**config.mk**
```make
export PLATFORM = ihp-sg13g2
export DESIGN_NAME = neopixel_transmitter_flat
export DESIGN_NICKNAME = d
export VERILOG_FILES = /design/src/rtl/neopixel_pkg.sv /design/src/rtl/neopixel_transmitter_if.sv /design/src/rtl/neopixel_bit_timer.sv /design/src/rtl/register.sv /design/src/rtl/neopixel_transmitter.sv /design/src/flat_wrapper.sv
export SDC_FILE = /design/constraint.sdc
export NUM_CORES = 1
export LEC_CHECK = 0
export ABC_AREA = 1
export ABC_CLOCK_PERIOD_IN_PS = 2800
export BUFFER_PORTS_ARGS = -buffer_cell sg13g2_buf_2
export CELL_PAD_IN_SITES_DETAIL_PLACEMENT = 1
export CELL_PAD_IN_SITES_GLOBAL_PLACEMENT = 1
export CORE_MARGIN = 22
export CORE_UTILIZATION = 51
export CTS_CLUSTER_DIAMETER = 200
export DETAILED_ROUTE_END_ITERATION = 8
export HOLD_SLACK_MARGIN = 0.03
export PLACE_DENSITY_LB_ADDON = 0.1
export RECOVER_POWER = 50
export SETUP_SLACK_MARGIN = 0.4
export SLEW_MARGIN = 40
export SYNTH_ARGS = -nofsm -noshare
export SYNTH_HDL_FRONTEND = slang
export SYNTH_SLANG_ARGS = --single-unit
```
**constraint.sdc**
```tcl
create_clock -name clock -period 2.8 [get_ports clock]
set_clock_uncertainty 0.15 [all_clocks]
set_input_delay 0.56 -clock clock [delete_from_list [all_inputs] [get_ports clock]]
set_output_delay 0.56 -clock clock [all_outputs]
set_load 0.005 [all_outputs]
```
**src/rtl/neopixel_pkg.sv**
```systemverilog
// Shared types and default WS2812 timing for the NeoPixel output path.
package neopixel_pkg;

  typedef struct packed {
    logic [7:0] g;
    logic [7:0] r;
    logic [7:0] b;
  } pixel_t;

  typedef enum logic [1:0] {
    IDLE,
    SEND,
    WAIT,
    LATCH
  } tx_state_t;

  localparam int unsigned T0H_DEF     = 18;
  localparam int unsigned T1H_DEF     = 35;
  localparam int unsigned T_BIT_DEF   = 63;
  localparam int unsigned T_LATCH_DEF = 2500;
  localparam int unsigned PIX_BITS    = 24;

endpackage

```
**src/rtl/neopixel_transmitter_if.sv**
```systemverilog
// Pixel stream (valid/ready) between the frame producer and the transmitter.
interface neopixel_transmitter_if;
  import neopixel_pkg::*;

  pixel_t pix_data;
  logic   pix_valid;
  logic   pix_last;
  logic   pix_ready;

  modport master (output pix_data, output pix_valid, output pix_last, input pix_ready);
  modport slave  (input pix_data, input pix_valid, input pix_last, output pix_ready);

endinterface

```
**src/rtl/neopixel_bit_timer.sv**
```systemverilog
// Per-bit cycle counter and high-time compare for one WS2812 bit slot.
module neopixel_bit_timer #(
  parameter int unsigned T0H   = 18,
  parameter int unsigned T1H   = 35,
  parameter int unsigned T_BIT = 63
) (
  input  logic clk,
  input  logic rst_n,
  input  logic start,
  input  logic run,
  input  logic bit_val,
  output logic neo_level,
  output logic bit_end
);

  localparam int unsigned CYC_W = $clog2(T_BIT);
  localparam logic [CYC_W-1:0] T0H_C = CYC_W'(T0H);
  localparam logic [CYC_W-1:0] T1H_C = CYC_W'(T1H);
  localparam logic [CYC_W-1:0] END_C = CYC_W'(T_BIT - 1);

  logic [CYC_W-1:0] cyc_q;
  logic [CYC_W-1:0] cyc_d;

  assign bit_end   = run && (cyc_q == END_C);
  assign neo_level = run && (cyc_q < (bit_val ? T1H_C : T0H_C));

  // Counter rests at zero outside a bit so every new bit starts aligned.
  always_comb begin
    cyc_d = cyc_q + CYC_W'(1);
    if (start || !run || bit_end) cyc_d = '0;
  end

  always_ff @(posedge clk) begin
    if (!rst_n) cyc_q <= '0;
    else        cyc_q <= cyc_d;
  end

endmodule

```
**src/rtl/register.sv**
```systemverilog
// Generic enabled register with synchronous active-low reset.
module register #(
  parameter int unsigned WIDTH = 8
) (
  input  logic             clk,
  input  logic             rst_n,
  input  logic             en,
  input  logic [WIDTH-1:0] d,
  output logic [WIDTH-1:0] q
);

  logic [WIDTH-1:0] q_q;
  logic [WIDTH-1:0] q_d;

  always_comb begin
    q_d = q_q;
    if (en) q_d = d;
  end

  always_ff @(posedge clk) begin
    if (!rst_n) q_q <= '0;
    else        q_q <= q_d;
  end

  assign q = q_q;

endmodule

```
**src/rtl/neopixel_transmitter.sv**
```systemverilog
// Serializes GRB pixel words into the WS2812 waveform, with a one-deep
// holding register for gapless pixels and a latch period closing each frame.
module neopixel_transmitter
  import neopixel_pkg::*;
#(
  parameter int unsigned T0H     = T0H_DEF,
  parameter int unsigned T1H     = T1H_DEF,
  parameter int unsigned T_BIT   = T_BIT_DEF,
  parameter int unsigned T_LATCH = T_LATCH_DEF
) (
  input  logic                         clock,
  input  logic                         reset,
  neopixel_transmitter_if.slave        pix,
  output logic                         neo_out,
  output logic                         busy,
  output logic                         frame_done
);

  localparam int unsigned LAT_W = $clog2(T_LATCH + 1);
  localparam logic [LAT_W-1:0] LAT_END  = LAT_W'(T_LATCH);
  localparam logic [4:0]       LAST_IDX = 5'(PIX_BITS - 1);

  tx_state_t        state_q, state_d;
  logic [23:0]      shift_q, shift_d;
  logic [4:0]       idx_q, idx_d;
  logic             cur_last_q, cur_last_d;
  logic [LAT_W-1:0] lat_q, lat_d;
  logic             pend_q, pend_d;
  logic             full_q, full_d;
  logic             neo_q, neo_d;
  logic             done_q, done_d;

  logic        ready;
  logic        accept;
  logic        load;
  logic        enter_latch;
  logic [24:0] hold_word;
  logic        neo_level;
  logic        bit_end;

  assign ready         = !full_q && !pend_q;
  assign accept        = pix.pix_valid && ready;
  assign pix.pix_ready = ready;

  register #(.WIDTH(25)) u_hold (
    .clk   (clock),
    .rst_n (reset),
    .en    (accept),
    .d     ({pix.pix_last, pix.pix_data}),
    .q     (hold_word)
  );

  neopixel_bit_timer #(.T0H(T0H), .T1H(T1H), .T_BIT(T_BIT)) u_timer (
    .clk       (clock),
    .rst_n     (reset),
    .start     (load),
    .run       (state_q == SEND),
    .bit_val   (shift_q[23]),
    .neo_level (neo_level),
    .bit_end   (bit_end)
  );

  always_comb begin
    state_d     = state_q;
    shift_d     = shift_q;
    idx_d       = idx_q;
    cur_last_d  = cur_last_q;
    lat_d       = '0;
    load        = 1'b0;
    enter_latch = 1'b0;
    done_d      = 1'b0;

    unique case (state_q)
      IDLE: load = full_q;
      SEND: begin
        if (bit_end) begin
          if (idx_q != '0) begin
            shift_d = {shift_q[22:0], 1'b0};
            idx_d   = idx_q - 5'd1;
          end else if (cur_last_q) begin
            state_d     = LATCH;
            enter_latch = 1'b1;
          end else if (full_q) begin
            load = 1'b1;
          end else begin
            state_d = WAIT;
          end
        end
      end
      WAIT: load = full_q;
      LATCH: begin
        // Counts T_LATCH+1 state cycles: neo_out lags the state by one flop.
        if (lat_q == LAT_END) begin
          done_d  = 1'b1;
          state_d = IDLE;
          load    = full_q;
        end else begin
          lat_d = lat_q + LAT_W'(1);
        end
      end
      default: state_d = IDLE;
    endcase

    if (load) begin
      state_d    = SEND;
      shift_d    = hold_word[23:0];
      idx_d      = LAST_IDX;
      cur_last_d = hold_word[24];
    end
  end

  always_comb begin
    full_d = accept || (full_q && !load);
    pend_d = pend_q;
    if (enter_latch)               pend_d = 1'b0;
    if (accept && pix.pix_last)    pend_d = 1'b1;
    neo_d = neo_level;
  end

  always_ff @(posedge clock) begin
    if (!reset) begin
      state_q    <= IDLE;
      shift_q    <= '0;
      idx_q      <= '0;
      cur_last_q <= 1'b0;
      lat_q      <= '0;
      pend_q     <= 1'b0;
      full_q     <= 1'b0;
      neo_q      <= 1'b0;
      done_q     <= 1'b0;
    end else begin
      state_q    <= state_d;
      shift_q    <= shift_d;
      idx_q      <= idx_d;
      cur_last_q <= cur_last_d;
      lat_q      <= lat_d;
      pend_q     <= pend_d;
      full_q     <= full_d;
      neo_q      <= neo_d;
      done_q     <= done_d;
    end
  end

  assign neo_out    = neo_q;
  assign frame_done = done_q;
  assign busy       = (state_q != IDLE) || full_q;

endmodule

```
**src/flat_wrapper.sv**
```systemverilog
// flat-port wrapper written by rule: the top's interface ports become plain ports
module neopixel_transmitter_flat import neopixel_pkg::*;
#(
  parameter int unsigned T0H     = T0H_DEF,
  parameter int unsigned T1H     = T1H_DEF,
  parameter int unsigned T_BIT   = T_BIT_DEF,
  parameter int unsigned T_LATCH = T_LATCH_DEF
)
  (clock, reset, neo_out, busy, frame_done, pix_pix_data, pix_pix_valid, pix_pix_last, pix_pix_ready);
  neopixel_transmitter_if pix_i ();
  input  logic clock;
  input  logic reset;
  output logic neo_out;
  output logic busy;
  output logic frame_done;
  input wire logic [$bits(pix_i.pix_data)-1:0] pix_pix_data;
  input wire logic [$bits(pix_i.pix_valid)-1:0] pix_pix_valid;
  input wire logic [$bits(pix_i.pix_last)-1:0] pix_pix_last;
  output wire logic [$bits(pix_i.pix_ready)-1:0] pix_pix_ready;
  assign pix_i.pix_data = pix_pix_data;
  assign pix_i.pix_valid = pix_pix_valid;
  assign pix_i.pix_last = pix_pix_last;
  assign pix_pix_ready = pix_i.pix_ready;
  neopixel_transmitter #(.T0H(T0H), .T1H(T1H), .T_BIT(T_BIT), .T_LATCH(T_LATCH)) u_core (.clock(clock), .reset(reset), .pix(pix_i), .neo_out(neo_out), .busy(busy), .frame_done(frame_done));
endmodule
```
After elaboration in Yosys (flattened, before gate mapping). Cells that the tools add are included.

Bits in registers: 79. Bits of input ports: 28. Output and inout bits: 4. Word-level logic and storage cells: 93.

Add/sub/neg operators: 3. $lt $le $gt $ge: 1. Eq/ne operators: 13. Multiplexer cells: 29. Bitwise gates (word level): 2. Reductions and logical operators: 32.

Operator list (count): $mux W24 (4); $mux W5 (4); $mux W1 (13); $add A12 B1 Y12 const B (1); $eq A12 B12 Y1 const B (1); $reduce_bool A2 Y1 (6); $mux W2 (5); $reduce_and A5 Y1 (2); $add A6 B1 Y6 const B (1); $eq A6 B6 Y1 const B (1); $logic_and A1 B1 Y1 (6); $lt A6 B6 Y1 (1); $mux W6 (1); $ne A3 B1 Y1 const B (2); $ne A3 B2 Y1 const B (2); $reduce_and A3 Y1 (2); $reduce_or A2 Y1 (3); $reduce_bool A5 Y1 (1); $sub A5 B1 Y5 const B (1); $eq A2 B2 Y1 const B (2); $logic_not A1 Y1 (4); $logic_or A1 B1 Y1 (4); $ne A2 B1 Y1 const B (2); $ne A4 B3 Y1 const B (1); 9 further kinds (10).

Logic depth before layout (Yosys ltp). Gate-level depths: netlist of run 1.

Word-level depth: 8. Gate-level depth with buffers: 12. Depth with buffers taken out: 11.

Hierarchy. A second synthesis of run 1 with hierarchy kept.

Cells, all modules: 524. Area total of the unflattened synthesis: 7809.1 um2.

Modules (own cells, without submodules): neopixel_transmitter (times used 1, cells each 295, area each 4454.3 um2, sequential area each 2351.5 um2); register (times used 1, cells each 185, area each 2734.3 um2, sequential area each 1224.7 um2); neopixel_bit_timer (times used 1, cells each 44, area each 620.5 um2, sequential area each 293.9 um2).

Worst setup path after synthesis of run 1. Ideal clock, no wire load.

Path kind: input port to flip-flop. Start point: input port reset. End point: register u_core.lat_q[5]. Setup time: 131 ps. Data arrival time: 1204 ps. Required time: 2519 ps. Slack: 1316 ps. Cell stages on the path: 6. Path buffers: 2. Cell sequence: buf_2 inv_1 nor3_1 nand2_1 buf_1 nor3_1.

Longest elaborated chain between the ends: 2.

Ends and longest elaborated chain: start, declared (line flat_wrapper.sv:12) `input logic reset;`; $not A1 Y1 (no line); $reduce_or A3 Y1 (no line); end signal, assigned (line neopixel_transmitter.sv:136) `lat_q <= lat_d;`; end, declared (line neopixel_transmitter.sv:27) `logic [LAT_W-1:0] lat_q, lat_d;`.

No other way between the ends. A chain may end at the register's enable or synchronous reset.

Worst setup path in the final report of run 1.
Start point: register u_core.state_q[0]. End point: register u_core.shift_q[16].

Longest elaborated chain between the ends: 6. Elaborated cells on any way between the ends: 13. Classes of those cells: eq/ne: 3; mux: 3; reduce/logical: 7.

Ends and longest elaborated chain: start, declared (line neopixel_transmitter.sv:23) `tx_state_t state_q, state_d;`; start signal, assigned (line neopixel_transmitter.sv:132) `state_q <= state_d;`; $eq A2 B1 Y1 (line neopixel_transmitter.sv:57, neopixel_transmitter.sv:73); $logic_and A1 B1 Y1 (line neopixel_bit_timer.sv:24) `assign bit_end = run && (cyc_q == END_C);`; $mux W1 (line neopixel_transmitter.sv:76) `if (bit_end) begin`; $pmux W1 S3 (line neopixel_transmitter.sv:73) `unique case (state_q)`; $reduce_bool A2 Y1 (no line); $reduce_and A3 Y1 (no line); end signal, assigned (line neopixel_transmitter.sv:133) `shift_q <= shift_d;`; end, declared (line neopixel_transmitter.sv:24) `logic [23:0] shift_q, shift_d;`.

Parallel ways exist; a longest one is shown, timed or not.

==> summary.md, run 1 <==
| Metric | Value |
|---|---|
| First-pass GRT wire length | `22.15 mm` |
| Area of the multi-input gates | `about 2700 um2` |
| Cell area after layout | `~8400 um2` |
| Yosys top cell by area | `dfrbpq_1` |
| Initial drt markers | `109` |
| Critical path, cell by cell | `inv_4 -> nor2_2 -> nand2_1 -> inv_2 -> nand2_1 -> nor2_2 -> inv_4 -> buf_1 -> buf_1 -> a21oi_1 -> nor2b_1 -> nor3_2` |
| Worst rel slew slack | `0.8882` |
| Final worst slack | `around 0.94 ns` |
| Post-synth top area share | `0.5365` |
| # Max-Cap Violations | `0` |
| Critical path buffer and inverter count | `5` |
| Final TNS setup | `0 ns` |
| Die X | `~160 um` |
| Max Slew Vio Count | `0` |
| CP Max Fanout | `8` |
| Total core area | `13890 um2` |
| Crit path arrival time | `1.92 ns` |
| Failing checks | `fanout limit` |
| Die height | `around 160 um` |
| Slew of the pin with the lowest slew margin | `0.2804 ns` |
| Worst vdd ir | `between 5 and 6 mV` |
| Hold Path Class | `reg -> reg` |
| Largest net degree at the start of global routing | `17` |
| Most frequent cells after synthesis | `dfrbpq_1 (79), nor2_1 (72), a21oi_1 (64)` |
| Post-Syn Instances | `about 470` |
| Synthesized area | `7214 um2` |
| Critical Path RT | `2.86 ns` |
| Rows | `31` |
| Synth Register Bits | `79` |
| Antenna violations before repair | `0` |
| Post-CTS Hold Fix Bufs | `0` |
| Top-count cell post-synth | `dfrbpq_1` |
| Post-CTS resize count | `0` |
| Clk slew on worst S/H paths | `roughly 0.030 ns` |
| Metal3 wire length | `a little under 6 mm` |
| Initial core utilization | `0.5193` |
| Routed Antenna Nets | `0` |
| Routed wl Metal4 | `~140 um` |
| CTS tree | `done` |
| Post-Place Cells | `593` |
| Drt total wl | `13.25 mm` |
| Number of vias per cell | `5.244` |
| Clock Sink Count | `between 70 and 80` |
| Max Buffers Root-to-Sink | `2` |
| Yosys cell types | `26` |
| Crit-path slowest cell | `dfrbpq_1` |
| Routability cong. | `a little over 0.5` |
| TritonRoute pass-1 iters | `4` |
| Leak Pwr | `between 0.3 and 0.4 uW` |
| Final setup vio count | `0` |
| CP Launch Type | `register` |
| Non-Filler Instances | `between 600 and 700` |
| Final cycle utilization of the critical path | `0.6645` |
| CP Class | `reg -> reg` |
| CTS Root Cell | `buf_4` |
| Unrepaired setup endpoints after global routing | `false` |
| Share of post-route cells with drive strength above 1 | `0.1162` |
| Vias | `roughly 3200` |
| Synth Flop Type | `dfrbpq_1` |
| Die ar. | `around 27000 um2` |
| Postcts setup bufs | `0` |
| Final hold vios | `0` |
| Tapcells | `0` |
| Metal2 wire length | `just over 7 mm` |
| CP peak stage delay | `0.25 ns` |
| H-tree levels | `4` |
| DRC errors left | `0` |
| Crit end category | `register` |
| Syn Area/Cell | `between 15 and 20 um2` |
| Post-DP HPWL | `about 10 mm` |
| Io pins | `32` |
| Max-fanout violation count | `1` |
| Top area cells in the synthesized netlist | `dfrbpq_1 (54%), a21oi_1 (8.0%), nor2_1 (7.2%), nor3_1 (4.7%), inv_1 (4.1%)` |
| Pre-CTS WS | `0.9782 ns` |
| GRT Total Usage | `0.07351` |
| Filler Cell Count | `965` |
| Cell Pwr Density | `slightly above 300 nW/um2` |
| Crit path time final | `1.861 ns` |
| Outcome | `finished, violations left` |
| Synth warnings | `1` |
| Critical path's top delay family | `simple AND/OR/NAND/NOR gates` |
| Placed Instance Area | `approximately 8000 um2` |
| Nets@finish | `640` |
| Avg WL per Cell | `21.69 um` |
| Worst-Skew Late Latency | `around 0.33 ns` |
| N_diodes | `0` |
| P&R area growth vs syn | `16.80%` |
| Port bufs | `31` |
| Cts bufs inserted | `17` |
| Achievable clock frequency | `0.5375 GHz` |
| Register area share after synthesis | `0.5365` |
| Total congestion overflow | `0` |
| Register Area | `between 3000 and 4000 um2` |
| Vias in the first global route | `~3600` |
## where the power goes
group          internal, uW  switching (uW)
Clock                   431             289
Combinational          76.4             130
Sequential             1630            27.1
Total                  2140             446
## flip-flops by register name, summed over array words and instances (netlist names)
name,cells
u_core.shift_q,24
u_core.cur_last_q,1
u_core.frame_done,1
u_core.u_timer.cyc_q,6
u_core.state_q,2
u_core.u_hold.q,25
u_core.lat_q,12
u_core.neo_out,1
u_core.pend_q,1
u_core.idx_q,5
u_core.full_q,1
## cell usage in the layout, fill, tap and decap left out, drive strengths merged
cell and n:
dfrbpq 79, tiehi 79, nand3b 1, xnor2 2, o21ai 30, buf 79
or3 1, nor3 44, nand3 17, and2 1, a21oi 64, inv 60
nand4 1, nor2 85, nand2 39, nand2b 3, nor2b 26
## per-stage QoR
stage	util	hold WS, ns	total power, uW
finish	0.6065	0.1386	2581
global route	0.6065	0.1586	2679
CTS	0.6079	0.1434	2600
detailed placement	0.5793	0.1306	1874
global placement	0.5793	0.1061	1862
floorplan	-	0.09560	1806
## per-layer routing
layer | global-route usage | vias up | part of all wire
Metal1 | - | 1787 | -
Metal2 | 0.1847 | 1395 | 0.54
Metal3 | 0.1172 | 22 | 0.45
Metal4 | 0 | 0 | 0.010
Metal5 | 0 | - | 0
## cell families after synthesis
| group | after synthesis | share of synthesized area |
|---|---|---|
| other | 1 | 0.001006 |
| buffers and inverters | 80 | 0.07948 |
| AND/OR/NAND/NOR | 218 | 0.2608 |
| AO/OA/AOI/OAI | 94 | 0.1182 |
| flip-flops | 79 | 0.5365 |
| XOR/XNOR | 2 | 0.004024 |
## layout make-up
type / instances / area share
Clock inverter: 1 / 0.0006460
Tie cell: 79 / 0.06804
Multi-Input combinational cell: 314 / 0.3262
Clock buffer: 17 / 0.04651
Inverter: 59 / 0.03984
Timing Repair Buffer: 62 / 0.05943
Sequential cell: 79 / 0.4593
## path summary, 6_finish.rpt
check / from / to / slack [ns] / cells past startpoint
max: u_core.state_q[0]$_SDFFE_PN0P_ / u_core.shift_q[16]$_SDFFE_PN0P_ / 0.94 / 12
min: u_core.u_hold.q[20]$_SDFFE_PN0P_ / u_core.u_hold.q[20]$_SDFFE_PN0P_ / 0.14 / 2
max reg2reg: u_core.state_q[0]$_SDFFE_PN0P_ / u_core.shift_q[16]$_SDFFE_PN0P_ / 0.94 / 12
min reg2reg: u_core.u_hold.q[20]$_SDFFE_PN0P_ / u_core.u_hold.q[20]$_SDFFE_PN0P_ / 0.14 / 2
## worst reg2reg max path: stages, from the launching register on
cell	delay, ns
dfrbpq_1	0.25
inv_4	0.07
nor2_2	0.07
nand2_1	0.09
inv_2	0.03
nand2_1	0.11
nor2_2	0.21
inv_4	0.05
buf_1	0.17
buf_1	0.21
a21oi_1	0.14
nor2b_1	0.15
nor3_2	0.05
Power figures use the tool's default switching activity.
==> run 2, diff against run 1 <==
Settings changed: ABC_AREA 1 to 0, ABC_CLOCK_PERIOD_IN_PS 2800 to 1600, CORE_UTILIZATION 51 to 44.
Clock period 2.8 ns to 1.6 ns, I/O delays scaled along.
==> run 2 against run 1 <==
  * The run still ends with fanout limit unresolved
  * Setup slack worse by 0.86 ns
  * Synthesized cell count is 5.3% lower
  * Critical path depth is 4 lower
  * Die area is 17% higher
  * Clock power is 79% higher
  * Sequential share of layout area is 8.3 points lower
  * Global-route usage is 0.090 points lower
  * Via count is 15% higher
  * Routed wire length is 30% higher
  * Critical path type unchanged
  * Critical endpoint is now u_core.shift_q[0]$_SDFFE_PN0P_
  * Largest cell class unchanged
  * Highest routed layer unchanged
==> summary.md, run 2 <==
| Metric | Value |
|---|---|
| Reg-to-reg slack, setup | `0.08 ns` |
| Worst-Skew Late Latency | `roughly 0.34 ns` |
| Metal2 wire length | `between 9 and 10 mm` |
| Worst Reg-to-Reg Cells | `8` |
| Final cycle utilization of the critical path | `0.9479` |
| R2r endpoint | `u_core.shift_q[0]$_SDFFE_PN0P_` |
| Switching power total | `about 870 uW` |
| Max Slew Vio Count | `0` |
| Yosys cell types | `30` |
| N_diodes | `0` |
| Most frequent cells after synthesis | `dfrbpq_1 (79), nor3_1 (71), a21oi_1 (36)` |
| Synth Flop Type | `dfrbpq_1` |
| Final TNS setup | `0 ns` |
| Post-CTS Hold Fix Bufs | `0` |
| Top-count cell post-synth | `dfrbpq_1` |
| Io pins | `32` |
| Final setup vio count | `0` |
| H-tree levels | `4` |
| # Max-Cap Violations | `0` |
| Drt total wl | `about 17 mm` |
| First-pass GRT wire length | `between 20 and 30 mm` |
| P&R area growth vs syn | `34.73%` |
| Unrepaired setup endpoints after global routing | `true` |
| Slew of the pin with the lowest slew margin | `between 0.2 and 0.25 ns` |
| Clk pwr share | `0.273` |
| Achievable clock frequency | `between 0.6 and 0.7 GHz` |
| Number of vias per cell | `roughly 5.6` |
| Hold Path Class | `in -> reg` |
| Clk slew on worst S/H paths | `0.03 ns` |
| Cell area after layout | `10350 um2` |
| CP Max Fanout | `4` |
| Total congestion overflow | `0` |
| Routed Antenna Nets | `0` |
| Synth Register Bits | `between 70 and 80` |
| Hold EP | `u_core.pend_q$_SDFFE_PN0P_` |
| Worst vdd ir | `roughly 6.7 mV` |
| Nets@finish | `between 600 and 700` |
| HP Start | `pix_pix_last` |
| Clock Sink Count | `79` |
| Cts bufs inserted | `17` |
| Synth warnings | `1` |
| Crit path arrival time | `around 1.6 ns` |
| Syn Area/Cell | `approximately 17 um2` |
| Int Power | `just under 4000 uW` |
| CTS Root Cell | `buf_4` |
| Net Sw Frac | `0.1846` |
| Post-DP HPWL | `11.14 mm` |
| Die X | `between 150 and 200 um` |
| Most frequent cells in the layout | `tiehi (79), buf_1 (71), dfrbpq_1 (64)` |
| Die height | `approximately 180 um` |
| Comb power frac | `0.124` |
| Rows | `34` |
| Final hold vios | `0` |
| Largest register FFs | `25` |
| Metal3 wire length | `6.764 mm` |
| Avg WL per Cell | `26.39 um` |
| Leak Pwr | `0.4163 uW` |
| Critical Path RT | `1.66 ns` |
| TritonRoute pass-1 iters | `4` |
| Placed Instance Area | `8647 um2` |
| Worst rel slew slack | `0.9105` |
| GRT Total Usage | `0.07261` |
| Max-fanout violation count | `1` |
| Sequential share of power | `0.603` |
| Crit end category | `register` |
| Vias | `3675` |
| Total core area | `approximately 17000 um2` |
| Port bufs | `31` |
| Synthesized area | `around 7700 um2` |
| Commonest non-fill, non-tap cell in the layout | `tiehi` |
| Outcome | `finished, violations left` |
| Antenna violations before repair | `0` |
| Yosys top cell by area | `dfrbpq_1` |
| Core Util, Final | `0.6104` |
| Routability cong. | `between 0.4 and 0.5` |
| Initial core utilization | `0.4530` |
| DRC errors left | `0` |
| Initial drt markers | `~180` |
| Worst hold stages | `3` |
| Top area cells in the synthesized netlist | `dfrbpq_1 (50%), nor3_1 (8.4%), mux2_1 (6.1%), a21oi_1 (4.2%), nor4_1 (4.1%)` |
| Share of post-route cells with drive strength above 1 | `0.2842` |
| Tapcells | `0` |
| Cell Pwr Density | `roughly 460 nW/um2` |
| Register area share after synthesis | `0.5035` |
| Post-synth top area share | `0.5035` |
| CP Launch Type | `register` |
| Largest net degree at the start of global routing | `17` |
| Filler Cell Count | `around 1100` |
| RR Startpoint | `u_core.idx_q[1]$_SDFFE_PN0P_` |
| Vias in the first global route | `between 3000 and 4000` |
| Routed wl Metal4 | `between 500 and 600 um` |
| CTS tree | `done` |
| Post-Syn Instances | `roughly 450` |
| Die ar. | `around 31000 um2` |
| CP Class | `reg -> reg` |
| Max Buffers Root-to-Sink | `2` |
| Crit path time final | `roughly 1.5 ns` |
| Failing checks | `fanout limit` |
## run 2: metal layers
layer | track usage | up-vias | part of all wire
Metal5 | 0 | - | 0
Metal4 | 0.003076 | 0 | 0.032
Metal3 | 0.1083 | 78 | 0.39
Metal2 | 0.1891 | 1652 | 0.57
Metal1 | - | 1945 | -
## run 2: cell type report
class	instances	area, um2	share of cell area
flip-flops and latches	79	3897	0.3764
tie cells	79	573.4	0.05537
multi-input cells	294	3620	0.3496
clock buffers	17	391.9	0.03785
repair buffers	148	1675	0.1617
clock inverters	1	5.443	0.0005257
inverters	33	192.3	0.01857
## run 2: power groups by stage
stage / sequential, uW / clock (uW) / combinational, uW
2_1_floorplan: 2850 / 0 / 305
3_3_place_gp: 2860 / 0 / 428
3_5_place_dp: 2870 / 0 / 444
4_1_cts: 2840 / 1320 / 533
5_1_grt: 2850 / 1390 / 636
6_report: 2840 / 1290 / 587
## run 2: what timing repair did
action                     4_1_cts  5_1_grt
setup endpoints to repair       79       61
hold endpoints to repair         0        0
resized for setup              107       52
pin swaps                       32       44
setup buffers                   37       19
gates cloned                     0        0
## run 2: how the worst max path moves through the flow
stage / startpoint / end / slack [ns] / cells past startpoint
after global placement: u_core.u_timer.cyc_q[5]$_SDFF_PP0_ / u_core.shift_q[4]$_SDFFE_PN0P_ / 0.03 / 7
after global routing: u_core.idx_q[2]$_SDFFE_PN0P_ / u_core.idx_q[1]$_SDFFE_PN0P_ / 0.0007 / 8
after CTS: u_core.idx_q[2]$_SDFFE_PN0P_ / u_core.shift_q[16]$_SDFFE_PN0P_ / 0.18 / 8
final: u_core.idx_q[1]$_SDFFE_PN0P_ / u_core.shift_q[0]$_SDFFE_PN0P_ / 0.08 / 8
after floorplan: u_core.state_q[0]$_SDFFE_PN0P_ / u_core.shift_q[5]$_SDFFE_PN0P_ / 0.35 / 8
after detailed placement: u_core.u_timer.cyc_q[3]$_SDFF_PP0_ / u_core.shift_q[12]$_SDFFE_PN0P_ / -0.01 / 6
## run 2: cells by family (layout without fill, tap and decap cells)
| family | Yosys count | after routing | synth area share |
|---|---|---|---|
| flops | 79 | 79 | 0.5035 |
| simple gates | 205 | 205 | 0.2535 |
| buf+inv | 75 | 199 | 0.09183 |
| xor+xnor | 18 | 18 | 0.03399 |
| other cells | 1 | 79 | 0.0009443 |
| compound gates | 45 | 45 | 0.05476 |
| mux | 26 | 26 | 0.06138 |
## run 2: through the flow
stage / power, uW / hold WS (ns) / setup slack (ns) / std cells
floorplan: 3156 / 0.1263 / 0.3467 / 527
detailed placement: 3310 / 0.1555 / -0.01254 / 577
finish: 4717 / 0.06048 / 0.08342 / 651
CTS: 4700 / 0.04574 / 0.1848 / 632
global route: 4878 / 0.04861 / 0.0007041 / 651
global placement: 3292 / 0.1507 / 0.03021 / 577
## run 2: critical path, stage by stage (launching register included)
cell and delay [ns]:
dfrbpq_2 0.20, or4_1 0.24, nor4_2 0.19, a221oi_1 0.12
buf_2 0.13, buf_8 0.10, buf_16 0.08, o21ai_1 0.10
a21oi_1 0.08
==> run 3, diff against run 2 <==
Settings changed: PLACE_DENSITY from default to 0.75, PLACE_DENSITY_LB_ADDON 0.1 to default.
==> run 3 against run 2 <==
  * The run still ends with fanout limit unresolved
  * First-iteration DRC count grew 26%
  * Flip-flop and latch count unchanged
  * Non-clock buffer count is 5 higher
  * Critical path depth is the same
  * Clock power about the same
  * Combinational power up 0.7%
  * Sequential share of layout area up 0.14 points
  * Sequential power hardly changed
  * Count of clock-buffer cells in the layout is the same
==> summary.md, run 3 (synthesized netlist as in run 2, its figures left out) <==
| Metric | Value |
|---|---|
| Outcome | `finished, violations left` |
| Failing checks | `fanout limit` |
| Worst rel slew slack | `0.8606` |
| Rows | `34` |
| Net Sw Frac | `0.1884` |
| Routed Antenna Nets | `0` |
| Io pins | `32` |
| N_diodes | `0` |
| Max Buffers Root-to-Sink | `2` |
| Worst-Skew Late Latency | `0.35 ns` |
| Largest net degree at the start of global routing | `17` |
| Unrepaired setup endpoints after global routing | `true` |
| Cts bufs inserted | `17` |
| Switching power total | `891.5 uW` |
| Area of the multi-input gates | `about 3600 um2` |
| Port bufs | `31` |
| Filler Cell Count | `~1100` |
| Antenna violations before repair | `0` |
| Post-DP HPWL | `between 10 and 15 mm` |
| Hold Path Class | `in -> reg` |
| CP Launch Type | `register` |
| Crit path arrival time | `roughly 1.7 ns` |
| Crit end category | `register` |
| Tapcells | `0` |
| Achievable clock frequency | `0.6316 GHz` |
| Final TNS setup | `0 ns` |
| Register Area | `between 3000 and 4000 um2` |
| Final Power | `4733 uW` |
| Initial drt markers | `about 230` |
| Max Slew Vio Count | `0` |
| Leak Pwr | `~0.41 uW` |
| Final worst slack | `approximately 0.017 ns` |
| Clock Sink Count | `about 80` |
| Initial core utilization | `0.4530` |
| Comb power frac | `0.125` |
| Slew of the pin with the lowest slew margin | `between 0.3 and 0.4 ns` |
| Number of vias per cell | `between 6 and 7` |
| Sequential share of power | `0.601` |
| Largest register FFs | `25` |
| First-pass GRT wire length | `between 20 and 30 mm` |
| Die X | `approximately 180 um` |
| Final setup vio count | `0` |
| TritonRoute pass-1 iters | `4` |
| Nets@finish | `about 690` |
| Final hold vios | `0` |
| Total congestion overflow | `0` |
| Core Util, Final | `0.6093` |
| CTS Root Cell | `buf_4` |
| Drt total wl | `19.17 mm` |
| GRT Total Usage | `0.07207` |
| Cell Pwr Density | `about 460 nW/um2` |
| Share of post-route cells with drive strength above 1 | `0.2851` |
| DRC errors left | `0` |
| CP Class | `reg -> reg` |
| Most frequent cells in the layout | `tiehi (79), buf_1 (75), dfrbpq_1 (60)` |
| P&R area growth vs syn | `34.49%` |
| Commonest non-fill, non-tap cell in the layout | `tiehi` |
| Routability cong. | `roughly 0.48` |
| Avg WL per Cell | `a little under 30 um` |
| Vias in the first global route | `between 3000 and 4000` |
| Crit path time final | `1.583 ns` |
| Clk pwr share | `0.274` |
| Int Power | `just under 4000 uW` |
| Clk slew on worst S/H paths | `around 0.040 ns` |
| Vias | `4026` |
| Final cycle utilization of the critical path | `0.9896` |
| Max-fanout violation count | `1` |
| Die height | `about 180 um` |
| Pre-CTS WS | `between 0.003 and 0.004 ns` |
| Critical Path RT | `approximately 1.7 ns` |
| Total core area | `16960 um2` |
| Die ar. | `~31000 um2` |
| CTS tree | `done` |
| # Max-Cap Violations | `0` |
| Worst vdd ir | `between 3 and 4 mV` |
| CP Max Fanout | `8` |
| H-tree levels | `4` |
-- run 3: worst paths after layout --
check / startpoint / endpoint / slack [ns] / cells after the start
min: pix_pix_last / u_core.pend_q$_SDFFE_PN0P_ / 0.08 / 3
max: u_core.idx_q[3]$_SDFFE_PP0P_ / u_core.shift_q[19]$_SDFFE_PN0P_ / 0.02 / 8
min reg2reg: u_core.u_timer.cyc_q[0]$_SDFF_PP0_ / u_core.u_timer.cyc_q[0]$_SDFF_PP0_ / 0.18 / 1
max reg2reg: u_core.idx_q[3]$_SDFFE_PP0P_ / u_core.shift_q[19]$_SDFFE_PN0P_ / 0.02 / 8
-- run 3: layout make-up --
type | count | area share
Sequential cell | 79 | 0.3777
Multi-Input combinational cell | 294 | 0.3449
Timing Repair Buffer | 153 | 0.1638
Tie cell | 79 | 0.05547
Clock buffer | 17 | 0.03791
Inverter | 33 | 0.01966
Clock inverter | 1 | 0.0005266
-- run 3: worst max-delay path: stages, from the launching register on --
cell      delay [ns]
dfrbpq_1        0.19
or4_1           0.25
buf_2           0.10
nor2_2          0.13
buf_8           0.12
buf_2           0.13
nor3_1          0.08
nor4_1          0.21
nor3_1          0.10
-- run 3: stage by stage --
step | hold slack, ns | instances | area [um2]
after floorplan | 0.1263 | 527 | 8346
after global placement | 0.1534 | 574 | 8615
after detailed placement | 0.1681 | 574 | 8615
after CTS | 0.04258 | 639 | 9950
after global routing | 0.04141 | 656 | 10340
final | 0.07549 | 656 | 10340
-- run 3: repair_timing --
item                                    CTS  global route
endpoints found under the setup margin   77            57
setup buffers                            46            17
hold endpoints to repair                  1             0
gates resized for setup                 100            58
cloned                                    0             0
pin swaps                                23            40
hold buffers                              1             0
-- run 3: metal layers --
| layer | GRT usage | wire length [um] | vias to the layer above |
|---|---|---|---|
| Metal3 | 0.1027 | 6994 | 159 |
| Metal2 | 0.1970 | 10870 | 1914 |
| Metal1 | - | - | 1951 |
| Metal4 | 0 | 1295 | 2 |
| Metal5 | 0 | 11 | - |
-- run 3: power groups by stage --
stage	combinational (uW)	sequential, uW	clock [uW]
3_3_place_gp	415	2860	0
6_report	591	2850	1300
4_1_cts	513	2840	1310
5_1_grt	637	2850	1400
2_1_floorplan	305	2850	0
3_5_place_dp	431	2870	0
